==> src/rtl/bus_loader_if.sv <==
// Handshake and shared-bus signal bundle for bus_loader.
// The master side drives the requests; the slave side is the loader itself.
interface bus_loader_if;
  logic       start;
  logic [7:0] load_val;
  logic       mon_en;
  logic [7:0] bus_in;
  logic [7:0] bus_out;
  logic [7:0] bus_oe;
  logic       load_o;
  logic       busy;
  logic       done;
  logic       pass;
  logic       seq_err;
  logic [7:0] err_cnt;

  modport master (
    output start, load_val, mon_en, bus_in,
    input  bus_out, bus_oe, load_o, busy, done, pass, seq_err, err_cnt
  );

  modport slave (
    input  start, load_val, mon_en, bus_in,
    output bus_out, bus_oe, load_o, busy, done, pass, seq_err, err_cnt
  );
endinterface

==> src/rtl/bus_loader.sv <==
// Preloads a counter peer over a shared bus (assert, drive, release, verify)
// and monitors the peer's count stream for increment errors while idle.
module bus_loader #(
  parameter int TURN_CYC   = 3,
  parameter int DRIVE_CYC  = 4,
  parameter int SETTLE_CYC = 2
) (
  input logic         clk,
  input logic         rst,
  bus_loader_if.slave bus
);

  typedef enum logic [2:0] {IDLE, ASSERT, DRIVE, RELEASE, VERIFY} state_t;

  localparam logic [3:0] TURN_T   = 4'(TURN_CYC - 1);
  localparam logic [3:0] DRIVE_T  = 4'(DRIVE_CYC - 1);
  localparam logic [3:0] SETTLE_T = 4'(SETTLE_CYC - 1);
  localparam logic [7:0] PASS_LIM = 8'(SETTLE_CYC + 2);

  state_t     state_q, state_d;
  logic [3:0] timer_q, timer_d;
  logic [7:0] hold_q, hold_d;
  logic [7:0] prev_q, prev_d;
  logic       prev_vld_q, prev_vld_d;
  logic [7:0] err_cnt_q, err_cnt_d;
  logic       seq_err_q;
  logic       load_q, busy_q, done_q;
  logic [7:0] oe_q, out_q;
  logic       mon_sample, mon_err;
  logic [7:0] diff;

  always_comb begin
    state_d = state_q;
    timer_d = timer_q;
    hold_d  = hold_q;
    case (state_q)
      IDLE: begin
        if (bus.start) begin
          hold_d  = bus.load_val;
          state_d = ASSERT;
          timer_d = TURN_T;
        end
      end
      ASSERT: begin
        if (timer_q == 4'd0) begin
          state_d = DRIVE;
          timer_d = DRIVE_T;
        end else begin
          timer_d = timer_q - 4'd1;
        end
      end
      DRIVE: begin
        if (timer_q == 4'd0) begin
          state_d = RELEASE;
          timer_d = SETTLE_T;
        end else begin
          timer_d = timer_q - 4'd1;
        end
      end
      RELEASE: begin
        if (timer_q == 4'd0) begin
          state_d = VERIFY;
          timer_d = 4'd0;
        end else begin
          timer_d = timer_q - 4'd1;
        end
      end
      VERIFY: begin
        state_d = IDLE;
      end
      default: begin
        state_d = IDLE;
        timer_d = 4'd0;
      end
    endcase
  end

  // 8-bit wrap makes FF->00 a legal increment with no special case.
  always_comb begin
    mon_sample = (state_q == IDLE) && bus.mon_en;
    mon_err    = mon_sample && prev_vld_q && (bus.bus_in != (prev_q + 8'd1));
    prev_d     = mon_sample ? bus.bus_in : prev_q;
    prev_vld_d = mon_sample;
    err_cnt_d  = err_cnt_q;
    if (mon_err && (err_cnt_q != 8'hFF)) begin
      err_cnt_d = err_cnt_q + 8'd1;
    end
  end

  // Bus-facing outputs are decoded from the next state so they change cleanly on the edge.
  always_ff @(posedge clk or posedge rst) begin
    if (rst) begin
      state_q    <= IDLE;
      timer_q    <= 4'd0;
      hold_q     <= 8'h00;
      prev_q     <= 8'h00;
      prev_vld_q <= 1'b0;
      err_cnt_q  <= 8'h00;
      seq_err_q  <= 1'b0;
      load_q     <= 1'b0;
      busy_q     <= 1'b0;
      done_q     <= 1'b0;
      oe_q       <= 8'h00;
      out_q      <= 8'h00;
    end else begin
      state_q    <= state_d;
      timer_q    <= timer_d;
      hold_q     <= hold_d;
      prev_q     <= prev_d;
      prev_vld_q <= prev_vld_d;
      err_cnt_q  <= err_cnt_d;
      seq_err_q  <= mon_err;
      load_q     <= (state_d == ASSERT) || (state_d == DRIVE);
      busy_q     <= (state_d != IDLE);
      done_q     <= (state_d == VERIFY);
      oe_q       <= (state_d == DRIVE) ? 8'hFF : 8'h00;
      out_q      <= (state_d == DRIVE) ? hold_d : 8'h00;
    end
  end

  assign diff        = bus.bus_in - hold_q;
  assign bus.pass    = done_q && (diff <= PASS_LIM);
  assign bus.bus_out = out_q;
  assign bus.bus_oe  = oe_q;
  assign bus.load_o  = load_q;
  assign bus.busy    = busy_q;
  assign bus.done    = done_q;
  assign bus.seq_err = seq_err_q;
  assign bus.err_cnt = err_cnt_q;

endmodule

==> src/flat_wrapper.sv <==
// flat-port wrapper written by rule: the top's interface ports become plain ports
module bus_loader_flat 
#(
  parameter int TURN_CYC   = 3,
  parameter int DRIVE_CYC  = 4,
  parameter int SETTLE_CYC = 2
)
  (clk, rst, bus_start, bus_load_val, bus_mon_en, bus_bus_in, bus_bus_out, bus_bus_oe, bus_load_o, bus_busy, bus_done, bus_pass, bus_seq_err, bus_err_cnt);
  bus_loader_if bus_i ();
  input logic clk;
  input logic rst;
  input wire logic [$bits(bus_i.start)-1:0] bus_start;
  input wire logic [$bits(bus_i.load_val)-1:0] bus_load_val;
  input wire logic [$bits(bus_i.mon_en)-1:0] bus_mon_en;
  input wire logic [$bits(bus_i.bus_in)-1:0] bus_bus_in;
  output wire logic [$bits(bus_i.bus_out)-1:0] bus_bus_out;
  output wire logic [$bits(bus_i.bus_oe)-1:0] bus_bus_oe;
  output wire logic [$bits(bus_i.load_o)-1:0] bus_load_o;
  output wire logic [$bits(bus_i.busy)-1:0] bus_busy;
  output wire logic [$bits(bus_i.done)-1:0] bus_done;
  output wire logic [$bits(bus_i.pass)-1:0] bus_pass;
  output wire logic [$bits(bus_i.seq_err)-1:0] bus_seq_err;
  output wire logic [$bits(bus_i.err_cnt)-1:0] bus_err_cnt;
  assign bus_i.start = bus_start;
  assign bus_i.load_val = bus_load_val;
  assign bus_i.mon_en = bus_mon_en;
  assign bus_i.bus_in = bus_bus_in;
  assign bus_bus_out = bus_i.bus_out;
  assign bus_bus_oe = bus_i.bus_oe;
  assign bus_load_o = bus_i.load_o;
  assign bus_busy = bus_i.busy;
  assign bus_done = bus_i.done;
  assign bus_pass = bus_i.pass;
  assign bus_seq_err = bus_i.seq_err;
  assign bus_err_cnt = bus_i.err_cnt;
  bus_loader #(.TURN_CYC(TURN_CYC), .DRIVE_CYC(DRIVE_CYC), .SETTLE_CYC(SETTLE_CYC)) u_core (.clk(clk), .rst(rst), .bus(bus_i));
endmodule
==> config.mk <==
export PLATFORM = asap7
export DESIGN_NAME = bus_loader_flat
export DESIGN_NICKNAME = d
export VERILOG_FILES = /design/src/rtl/bus_loader_if.sv /design/src/rtl/bus_loader.sv /design/src/flat_wrapper.sv
export SDC_FILE = /design/constraint.sdc
export NUM_CORES = 1
export LEC_CHECK = 0
export ABC_AREA = 0
export BUFFER_PORTS_ARGS = -buffer_cell BUFx2_ASAP7_75t_R
export CAP_MARGIN = 20
export CORE_MARGIN = 1
export CORE_UTILIZATION = 55
export CORNER = BC
export CTS_BUF_LIST = BUFx2_ASAP7_75t_R BUFx4_ASAP7_75t_R BUFx8_ASAP7_75t_R
export DETAILED_ROUTE_END_ITERATION = 12
export GPL_TIMING_DRIVEN = 0
export PLACE_DENSITY = 0.87
export SLEW_MARGIN = 10
export SYNTH_ARGS = -nofsm -noshare
export SYNTH_HDL_FRONTEND = slang
export SYNTH_SLANG_ARGS = --single-unit
==> constraint.sdc <==
# times in ps, capacitances in fF
create_clock -name clk -period 314 [get_ports clk]
set_input_delay 31.4 -clock clk [delete_from_list [all_inputs] [get_ports clk]]
set_output_delay 31.4 -clock clk [all_outputs]
set_load 1 [all_outputs]
After elaboration in Yosys (flattened, before gate mapping). Cells that the tools add are included.

Register bits: 52. Input port bits: 20. Output and inout port bits: 29.

Reductions and logical operators: 10. Magnitude comparators: 1. Eq/ne operators: 10. $add $sub $neg: 4. Bitwise operators: 1. Muxes and demuxes: 14.

Operators by type and width (number): 8-bit 2-to-1 mux (4); 4-bit case mux with 5 select lines (1); 8-bit by 1-bit adder with 8-bit output (second input constant) (2); 4-bit 2-to-1 mux (4); 3-bit 2-to-1 mux (4); 3-bit case mux with 4 select lines (1); 3-bit by 2-bit == test with 1-bit output (second input constant) (3); 8-bit by 3-bit <= comparator with 1-bit output (second input constant) (1); 8-bit != test (1); 8-bit != test (second input constant) (1); 8-bit subtractor (1); 3-bit by 1-bit == test with 1-bit output (second input constant) (2); 3-bit == test (second input constant) (2); 1-bit logical AND (5); 4-bit logical NOT (1); 4-bit by 1-bit subtractor with 4-bit output (second input constant) (1); 3-bit logical NOT (1); 3-bit nonzero test (1); 2-bit != test (second input constant) (1); 2-bit AND reduction (1); 1-bit logical OR (1); 1-bit inverter (1).

Logic depth before layout (Yosys ltp). Gate-level depths: netlist of the first run.

Depth in word-level cells: 5. Depth in mapped cells: 8. Mapped depth without buffers: 6.

Worst setup path after synthesis of the first run. No wires, ideal clock.

Kind: register -> register. Start point: register u_core.prev_q[1]. End point: register u_core.err_cnt_q[3] (netlist: u_core.bus.err_cnt[3]). Arrival: 217.0 ps. Period minus slack after synthesis: 232.3 ps. Cell stages (with the launch flop): 8. Buffers on the path: 1. Slack: 81.7 ps. Path through: DFFASRHQNx1 -> BUFx6f -> OR5x1 -> OR4x1 -> OA211x2 -> AO31x2 -> OR5x1 -> XNOR2x1.

Cells in the longest elaborated chain, start to end: 4.

RTL lines: start, declared (RTL line bus_loader.sv:23) `logic [7:0] prev_q, prev_d;`; start signal, assigned (RTL line bus_loader.sv:109) `prev_q <= prev_d;`; 8-bit by 1-bit adder with 8-bit output (RTL line bus_loader.sv:81) `mon_err = mon_sample && prev_vld_q && (bus.bus_in != (prev_q + 8'd1));`; 8-bit != test (RTL line bus_loader.sv:81); 1-bit logical AND (RTL line bus_loader.sv:81); 1-bit logical AND (RTL line bus_loader.sv:85) `if (mon_err && (err_cnt_q != 8'hFF)) begin`; end signal, assigned (RTL line bus_loader.sv:111) `err_cnt_q <= err_cnt_d;`; end, declared (RTL line bus_loader.sv:25) `logic [7:0] err_cnt_q, err_cnt_d;`.

Every way passes these cells. A chain may end at the register's enable or synchronous reset.

Worst setup path after layout of the first run.
Start point: register u_core.hold_q[2]. End point: output port bus_pass.

Cells in the longest elaborated chain, start to end: 3.

RTL lines: start, declared (RTL line bus_loader.sv:22) `logic [7:0] hold_q, hold_d;`; start signal, assigned (RTL line bus_loader.sv:108) `hold_q <= hold_d;`; 8-bit subtractor (RTL line bus_loader.sv:121) `assign diff = bus.bus_in - hold_q;`; 8-bit by 3-bit <= comparator with 1-bit output (RTL line bus_loader.sv:122) `assign bus.pass = done_q && (diff <= PASS_LIM);`; 1-bit logical AND (RTL line bus_loader.sv:122); end, declared (RTL line flat_wrapper.sv:21) `output wire logic [$bits(bus_i.pass)-1:0] bus_pass;`.

Every way passes these cells.

==> flow_summary.json, run 1 <==
{
  "nets": 382,
  "crit_path_start_kind": "flop",
  "synth_comb_area_leader": "simple AND/OR/NAND/NOR gates",
  "powerDensity_nw_per_um2": 25200,
  "path_clk_slew_ps": 31,
  "drt-initial-drc-count": 69,
  "ant_nets": 0,
  "cts_resized": 0,
  "finalWirelength_um": 633,
  "grt_setup_unrepaired": "no",
  "core_um2": 66.5,
  "grt_max_degree": 22,
  "p_leak_nw": 23.4,
  "worst_pin_slew_ps": 53.9,
  "setup_viol": 0,
  "clock.fmax_mhz": 3350,
  "clock-sinks": 44,
  "die_area_um2": 105,
  "synth_adder_area_share_pct": 0.699,
  "place_inst": 408,
  "synth_compound_area_share_pct": 16.2,
  "async_flop_share_pct": 100,
  "grt_overflow": 0,
  "slew_violations": 0,
  "start_util_pct": 56.5,
  "synth_area_per_cell_um2": 0.146,
  "synth_area_um2": 37.6,
  "avgRoutedWirePerCell_um": 1.50,
  "finalWorstSetupSlack_ps": 15.7,
  "min_period_ps": 298,
  "clk_latency_ps": 41,
  "synth_xor_area_share_pct": 9.98,
  "drtPass1Iterations": 4,
  "status": "finished, final reports clean",
  "cp_top_family": "compound AO/OA/AOI/OAI gates",
  "synth_cell_types": 36,
  "grt_pass1_wl_mm": 1.04,
  "place_congestion": 0.521,
  "viasPerCell": 6.10,
  "drive_gt1_share_pct": 40.5,
  "synth_flop_cell": "DFFASRHQNx1",
  "grt_pass1_vias": 2386,
  "whs_ps": 3.07,
  "critPathArrivalTime_ps": 267,
  "place.detailed.hpwl_um": 495,
  "syn2layout_area_growth_pct": 22.7,
  "hp-class": "in -> reg",
  "ios": 49,
  "fp.dieH_um": 10.3,
  "nFillCells": 360,
  "cts_root_buffer": "BUFx2",
  "syn_inst": 258,
  "ys_ff_latch": 44,
  "yosys.area.top_type": "DFFASRHQNx1",
  "synth_area_leaders": "DFFASRHQNx1 44%, XNOR2x2 5.6%, OA21x2 4.9%",
  "num_vias": 2581,
  "fp.dieW_um": 10.3,
  "cts_buffers": 5,
  "fin_cells": 423,
  "cp_common_cell": "BUFx2",
  "yosys.cell_count.top_type": "DFFASRHQNx1",
  "final_util_pct": 69.3,
  "yosys-top-cells-count": "44 x DFFASRHQNx1, 30 x INVx1, 18 x BUFx2, 18 x OA21x2, 17 x AO21x1",
  "drc": 0,
  "cp.required_ps": 283,
  "dp_slack_ps": 64.9,
  "port_buffers": 45,
  "yosys.area_share.simple_pct": 20.5,
  "grt.total_usage_pct": 7.46,
  "ys_seq_area_share_pct": 44.4,
  "tns_ps": 0,
  "hold_violations": 0,
  "min_period_over_period_pct": 95.0,
  "ir_worst_vdd_v": 0.00519,
  "cts_htree_levels": 2,
  "fin_skew_ps": 3.93,
  "post-synth-top-area-fraction_pct": 44.4,
  "critical_path.cell_chain": "BUFx2 > OA221x2 > AO221x1 > AO22x1 > AO31x2 > XNOR2x2 > AND5x1 > BUFx2",
  "max_cap_viol_count": 0,
  "slew_headroom_pct": 83.2,
  "critPathCaptureType": "output port",
  "cp_slowest_stage_delay_ps": 43,
  "critPathBufInv": 2,
  "antenna_cells": 0,
  "rows": 30,
  "synth_warnings": 1,
  "cts_tree": "done",
  "crit_fanout": 7,
  "cts_buffer_depth": 2,
  "crit_slowest_cell": "DFFASRHQNx1",
  "crit_type": "reg -> out"
}
layer usage:
metal | GRT usage (%) | wire (um) | vias to the layer above
M4 | 2.13 | 57 | 34
M2 | 15.8 | 220 | 1379
M7 | 0 | 0 | -
M3 | 15.8 | 331 | 160
M5 | 2.65 | 24 | 0
M6 | 0 | 0 | 0
M1 | - | - | 1008
path summary, 6_finish.rpt:
| kind | start | to | slack (ps) | cells past startpoint |
|---|---|---|---|---|
| max | u_core.hold_q[2]$_DFF_PP0_ | bus_pass | 16 | 8 |
| min | bus_load_val[6] | u_core.hold_q[6]$_DFF_PP0_ | 3 | 2 |
| max reg2reg | u_core.prev_q[2]$_DFFE_PP0P_ | u_core.bus.err_cnt[3]$_DFFE_PP0P_ | 66 | 6 |
| min reg2reg | u_core.timer_q[2]$_DFFE_PP0P_ | u_core.timer_q[2]$_DFFE_PP0P_ | 43 | 1 |
| max in group asynchronous | rst | u_core.hold_q[6]$_DFF_PP0_ | 260 | 4 |
| min in group asynchronous | rst | u_core.bus.load_o$_DFF_PP0_ | 9 | 3 |
sequential cells by signal (all words and copies together) (netlist names):
| name | cells |
|---|---|
| u_core.bus.bus_out | 8 |
| u_core.bus.err_cnt | 8 |
| u_core.hold_q | 8 |
| u_core.prev_q | 8 |
| u_core.timer_q | 4 |
| u_core.state_q | 2 |
| u_core.bus.bus_oe | 1 |
| u_core.bus.busy | 1 |
| u_core.bus.done | 1 |
| u_core.bus.load_o | 1 |
| u_core.bus.seq_err | 1 |
| u_core.prev_vld_q | 1 |
placed cells by master, fill, tap and decap left out, drive strengths merged:
master	count
AND2	9
AND3	14
AND4	2
AND5	2
AO21	17
AO22	1
AO221	3
AO31	2
AO32	2
AOI21	1
AOI211	1
BUF	81
DFFASRHQN	44
INV	33
MAJ	2
NAND2	14
NOR2	14
NOR3	3
OA21	18
OA211	2
OA221	1
OAI21	5
OAI22	1
OR2	6
OR3	10
OR4	6
OR5	2
TIEHI	44
XNOR2	17
XOR2	6
power breakdown:
part           switching (mW)  leakage, nW  internal (mW)
clock network          0.0719        0.364         0.0269
logic                   0.293         18.0          0.373
registers              0.0757         4.98          0.321
total                   0.441         23.4          0.720
stage by stage:
step                cell area, um2  power [mW]
floorplan                     39.4       0.956
global placement              44.5        1.05
detailed placement            45.0        1.07
CTS                           45.7        1.16
global route                  46.1        1.20
finish                        46.1        1.16
repair_timing:
action,in CTS,in global routing
endpoints found under the setup margin,0,0
setup buffers,0,0
hold endpoints to repair,4,5
hold buffers,2,5
cell families after synthesis:
kind of cell	count (synthesis)
xor gates and xnor gates	23
DFF	44
and+or+nand+nor	82
AOI/OAI and AO/OA	54
buffers and inverters	52
adders and majority gates	2
other	1
final cells by class:
type / count / area, um2 / share of cell area, %
Tap cell: 60 / 1.75 / 3.80
Inverter: 30 / 1.31 / 2.85
Clock inverter: 3 / 0.219 / 0.475
Sequential cell: 44 / 16.7 / 36.2
Clock buffer: 5 / 0.365 / 0.791
Timing Repair Buffer: 54 / 4.32 / 9.36
Multi-Input combinational cell: 161 / 17.8 / 38.6
Buffer: 22 / 1.75 / 3.80
Tie cell: 44 / 1.92 / 4.18
No activity file was read; power rests on OpenSTA's default activity.
==> run 2: changes to the inputs <==
Clock period 314 ps to 344 ps, I/O delays scaled along.
==> run 2 against run 1 <==
Combinational power is 9.0% lower. Clock skew is essentially flat. Power is 8.9% lower. First-iteration DRC count grew 8.7%. Count of clock-buffer cells in the layout stayed put. Largest cell class unchanged. Critical path type unchanged. Clock power shrank 8.6%. Register-to-register slack improved by 30 ps. Final cell count fell by 1.4%. Die area stayed put. Largest power group unchanged. Global-route usage unchanged. Worst setup slack better by 26 ps. Cell area is 0.95% lower.
==> flow_summary.json, run 2 (synthesis results as in run 1) <==
{
  "fp.dieH_um": 10.3,
  "min_period_over_period_pct": 87.7,
  "finalWorstSetupSlack_ps": 42.2,
  "status": "finished, final reports clean",
  "setup.worst_path.start": "u_core.hold_q[2]$_DFF_PP0_",
  "wl_m3_um": 323,
  "clock-sinks": 44,
  "grt_setup_unrepaired": "no",
  "fp.dieW_um": 10.3,
  "whs_ps": 3.14,
  "critical_path.cell_chain": "BUFx2 > OA221x2 > AO221x1 > AO22x1 > AO31x2 > XNOR2x2 > AND5x1 > BUFx2",
  "power_mw": 1.06,
  "powerDensity_nw_per_um2": 23200,
  "cts_htree_levels": 2,
  "cts_buffers": 5,
  "port_buffers": 45,
  "grt.total_usage_pct": 7.46,
  "p_leak_nw": 23.1,
  "critPathBufInv": 2,
  "cts_resized": 0,
  "cp_slowest_stage_delay_ps": 43,
  "setup_viol": 0,
  "rows": 30,
  "cp.required_ps": 310,
  "core_um2": 66.5,
  "path_clk_slew_ps": 32,
  "dp_slack_ps": 91.9,
  "crit_fanout": 7,
  "drc": 0,
  "power_switching_mw": 0.401,
  "drive_gt1_share_pct": 39.5,
  "grt_pass1_vias": 2386,
  "wl_m2_um": 219,
  "clockPowerShare_pct": 8.6,
  "reg2reg_slack_ps": 97,
  "hp-class": "in -> reg",
  "layout_common_cells": "69 x BUFx2, 44 x DFFASRHQNx1, 44 x TIEHIx1",
  "slew_headroom_pct": 83.2,
  "place_congestion": 0.521,
  "tns_ps": 0,
  "internal_power_mw": 0.656,
  "clk_latency_ps": 41,
  "wl_m4_um": 55,
  "ios": 49,
  "avgRoutedWirePerCell_um": 1.49,
  "finalWirelength_um": 623,
  "critPathCaptureType": "output port",
  "layout_commonest_cell": "BUFx2",
  "drtPass1Iterations": 3,
  "worst_pin_slew_ps": 53.9,
  "grt_max_degree": 22,
  "place.detailed.hpwl_um": 495,
  "reg2reg_from": "u_core.prev_q[2]$_DFFE_PP0P_",
  "cts_buffer_depth": 2,
  "pwr-share-seq_pct": 34.2,
  "nets": 376,
  "critPathArrivalTime_ps": 267,
  "cts_tree": "done",
  "cts_root_buffer": "BUFx2",
  "cp_top_family": "compound AO/OA/AOI/OAI gates",
  "grt_pass1_wl_mm": 1.04,
  "hold_violations": 0,
  "crit_path_start_kind": "flop",
  "drt-initial-drc-count": 75,
  "antenna_cells": 0,
  "max_cap_viol_count": 0,
  "crit_slowest_cell": "DFFASRHQNx1",
  "ant_nets": 0,
  "min_period_ps": 302,
  "syn2layout_area_growth_pct": 21.5,
  "ir_worst_vdd_v": 0.00478,
  "die_area_um2": 105,
  "start_util_pct": 56.5,
  "hold_start": "bus_load_val[2]",
  "fin_skew_ps": 3.91,
  "cp_common_cell": "BUFx2",
  "slew_violations": 0,
  "final_util_pct": 68.7,
  "grt_overflow": 0,
  "num_vias": 2556,
  "dr.max_layer_used": "M5",
  "crit_type": "reg -> out",
  "switching_share_pct": 37.9,
  "power_frac_comb_pct": 57.3,
  "clock.fmax_mhz": 3310,
  "viasPerCell": 6.13
}
==> run 2: power groups by stage <==
| stage | Clock (mW) | Combinational [mW] | Sequential (mW) |
|---|---|---|---|
| 2_1_floorplan | 0 | 0.514 | 0.359 |
| 3_5_place_dp | 0 | 0.607 | 0.367 |
| 5_1_grt | 0.0964 | 0.632 | 0.367 |
| 3_3_place_gp | 0 | 0.595 | 0.366 |
| 4_1_cts | 0.0914 | 0.608 | 0.361 |
| 6_report | 0.0904 | 0.606 | 0.361 |
==> run 2: worst register-to-register path, stage by stage (launching register included) <==
cell and delay [ps]:
DFFASRHQNx1 59, OR5x1 47, OR4x1 29, OA211x2 27
AO31x2 23, OR5x1 39, XNOR2x1 10
==> run 2: metrics by stage <==
step	instances	area, um2
after global placement	406	44.5
final	417	45.7
after detailed placement	408	45.0
after CTS	417	45.7
after floorplan	301	39.4
after global routing	417	45.7
==> run 2: path summary, 6_finish.rpt <==
check                                                     to  depth (start not counted)
hold / removal                    u_core.hold_q[2]$_DFF_PP0_                          2
setup reg to reg           u_core.bus.err_cnt[3]$_DFFE_PP0P_                          6
hold reg to reg                u_core.timer_q[2]$_DFFE_PP0P_                          1
setup / recovery                                    bus_pass                          8
min in group asynchronous        u_core.bus.load_o$_DFF_PP0_                          3
max in group asynchronous         u_core.hold_q[6]$_DFF_PP0_                          4
==> run 2: routing by layer <==
metal,track usage [%],vias up
M1,-,996
M2,15.8,1366
M3,15.8,158
M4,2.13,36
M5,2.65,0
M6,0,0
M7,0,-
==> run 2: area by class of cell <==
cell class	count	area, um2
Sequential cell	44	16.7
Clock buffer	5	0.365
Fill cell	360	20.8
Inverter	30	1.31
Multi-Input combinational cell	161	17.8
Tap cell	60	1.75
Timing Repair Buffer	48	3.88
Tie cell	44	1.92
Clock inverter	3	0.219
Buffer	22	1.75
==> run 2: repair_timing <==
action / 4_1_cts / 5_1_grt
endpoints found under the hold margin: 3 / 0
setup endpoints to repair: 0 / 0
setup buffers: 0 / 0
hold buffers: 1 / 0
==> run 3: changes to the inputs <==
Settings changed: CORE_ASPECT_RATIO from default to 0.8.
==> run 3 against run 2 <==
Sequential cell count did not move. Final cell count fell by 1.7%. Maximum frequency increased by 0.51%. Combinational power is essentially flat. Critical path depth stayed put. Global-route usage is 0.26 points higher. Register-to-register slack about the same. Highest routed layer unchanged.
==> flow_summary.json, run 3 (synthesis results as in run 1) <==
{
  "status": "finished, final reports clean",
  "cts_htree_levels": 2,
  "critical_path.cell_chain": "BUFx2 > OA221x2 > AO221x1 > AO22x1 > AO31x2 > XNOR2x2 > AND5x1 > BUFx2",
  "critPathCaptureType": "output port",
  "clock-sinks": 44,
  "drtPass1Iterations": 4,
  "num_vias": 2546,
  "cp_common_cell": "BUFx2",
  "fp.dieH_um": 9.39,
  "cts_resized": 0,
  "crit_fanout": 7,
  "grt_pass1_wl_mm": 1.06,
  "clk_latency_ps": 41,
  "drc": 0,
  "port_buffers": 45,
  "dp_slack_ps": 91.4,
  "hold_violations": 0,
  "finalWirelength_um": 633,
  "p_leak_nw": 23.1,
  "core_um2": 66.9,
  "reg2reg_from": "u_core.prev_q[2]$_DFFE_PP0P_",
  "power_mw": 1.07,
  "fin_cells": 410,
  "drive_gt1_share_pct": 39.3,
  "hold_buffers": 0,
  "crit_slowest_cell": "DFFASRHQNx1",
  "ant_nets": 0,
  "wl_m2_um": 228,
  "powerDensity_nw_per_um2": 23500,
  "hp-class": "in -> reg",
  "place.detailed.hpwl_um": 503,
  "grt_pass1_vias": 2450,
  "rows": 27,
  "worst_pin_slew_ps": 84.4,
  "die_area_um2": 106,
  "grt_max_degree": 21,
  "slew_headroom_pct": 73.6,
  "design_area_um2": 45.4,
  "power_switching_mw": 0.397,
  "grt_setup_unrepaired": "no",
  "critPathArrivalTime_ps": 266,
  "grt_overflow": 0,
  "min_period_over_period_pct": 87.3,
  "cts_buffer_depth": 2,
  "ir_worst_vdd_v": 0.00511,
  "crit_type": "reg -> out",
  "switching_share_pct": 37.3,
  "ios": 49,
  "critPathBufInv": 2,
  "min_period_ps": 300,
  "clock.fmax_mhz": 3330,
  "avgRoutedWirePerCell_um": 1.54,
  "grt.total_usage_pct": 7.71,
  "layout_common_cells": "69 x BUFx2, 44 x DFFASRHQNx1, 44 x TIEHIx1",
  "tns_ps": 0,
  "fp.dieW_um": 11.2,
  "reg2reg_slack_ps": 96,
  "antenna_cells": 0,
  "syn2layout_area_growth_pct": 20.9,
  "place_congestion": 0.514,
  "pwr-share-seq_pct": 33.8,
  "max_cap_viol_count": 0,
  "cts_root_buffer": "BUFx2",
  "viasPerCell": 6.21,
  "cts_buffers": 5,
  "path_clk_slew_ps": 29,
  "fin_skew_ps": 4.85,
  "cp.required_ps": 310,
  "setup_viol": 0,
  "cp_slowest_stage_delay_ps": 42,
  "nFillCells": 355,
  "place_inst": 402,
  "start_util_pct": 56.1,
  "internal_power_mw": 0.669,
  "hold_start": "bus_load_val[3]",
  "clockPowerShare_pct": 9.4,
  "nets": 375,
  "layout_commonest_cell": "BUFx2",
  "wl_m3_um": 316,
  "cp_top_family": "compound AO/OA/AOI/OAI gates",
  "setup.worst_path.start": "u_core.hold_q[2]$_DFF_PP0_",
  "power_frac_comb_pct": 56.7,
  "finalWorstSetupSlack_ps": 43.7,
  "final_util_pct": 67.8,
  "drt-initial-drc-count": 87,
  "cts_setup_buffers": 0,
  "wl_m4_um": 62,
  "cts_tree": "done",
  "crit_path_start_kind": "flop",
  "placed_cell_area_um2": 44.7,
  "whs_ps": 4.47,
  "slew_violations": 0
}
[run 3: cell types whose count changed in the layout (fill, tap and decap cells not counted), sizes merged]
cell  change
BUF       +1
INV       -2
[run 3: final cells by class]
class | count | area [um2] | share of cell area [%]
plain buffers | 22 | 1.75 | 3.85
clock buffers | 7 | 0.612 | 1.35
clock inverters | 1 | 0.0875 | 0.193
inverters | 30 | 1.31 | 2.89
multi-input cells | 161 | 17.8 | 39.1
flip-flops and latches | 44 | 16.7 | 36.7
well taps | 54 | 1.57 | 3.47
tie cells | 44 | 1.92 | 4.24
repair buffers | 47 | 3.69 | 8.12
[run 3: power by group through the flow]
stage	Combinational, mW	Sequential, mW	Clock (mW)
detailed placement	0.605	0.367	0
CTS	0.607	0.361	0.103
global route	0.631	0.367	0.108
finish	0.605	0.361	0.101
floorplan	0.514	0.359	0
global placement	0.596	0.366	0
[run 3: worst reg2reg max path: cells and delay by family, from the launching register on]
family | cells | stage delay, ps
simple gates | 3 | 117
xor+xnor | 1 | 11
compound gates | 2 | 50
flops | 1 | 58
[run 3: per-layer routing]
layer	up-vias	track usage [%]	part of all wire (%)
M7	-	0	0
M3	147	15.6	50
M5	0	2.01	4.1
M4	41	2.94	9.8
M1	995	-	-
M2	1363	17.1	36
M6	0	0	0
[run 3: worst paths after layout]
| kind | to | cells after the start |
|---|---|---|
| max in group asynchronous | u_core.hold_q[5]$_DFF_PP0_ | 3 |
| worst max register to register | u_core.bus.err_cnt[3]$_DFFE_PP0P_ | 6 |
| worst min-delay path | u_core.hold_q[3]$_DFF_PP0_ | 2 |
| min in group asynchronous | u_core.bus.busy$_DFF_PP0_ | 2 |
| worst min register to register | u_core.timer_q[2]$_DFFE_PP0P_ | 1 |
| worst max-delay path | bus_pass | 8 |
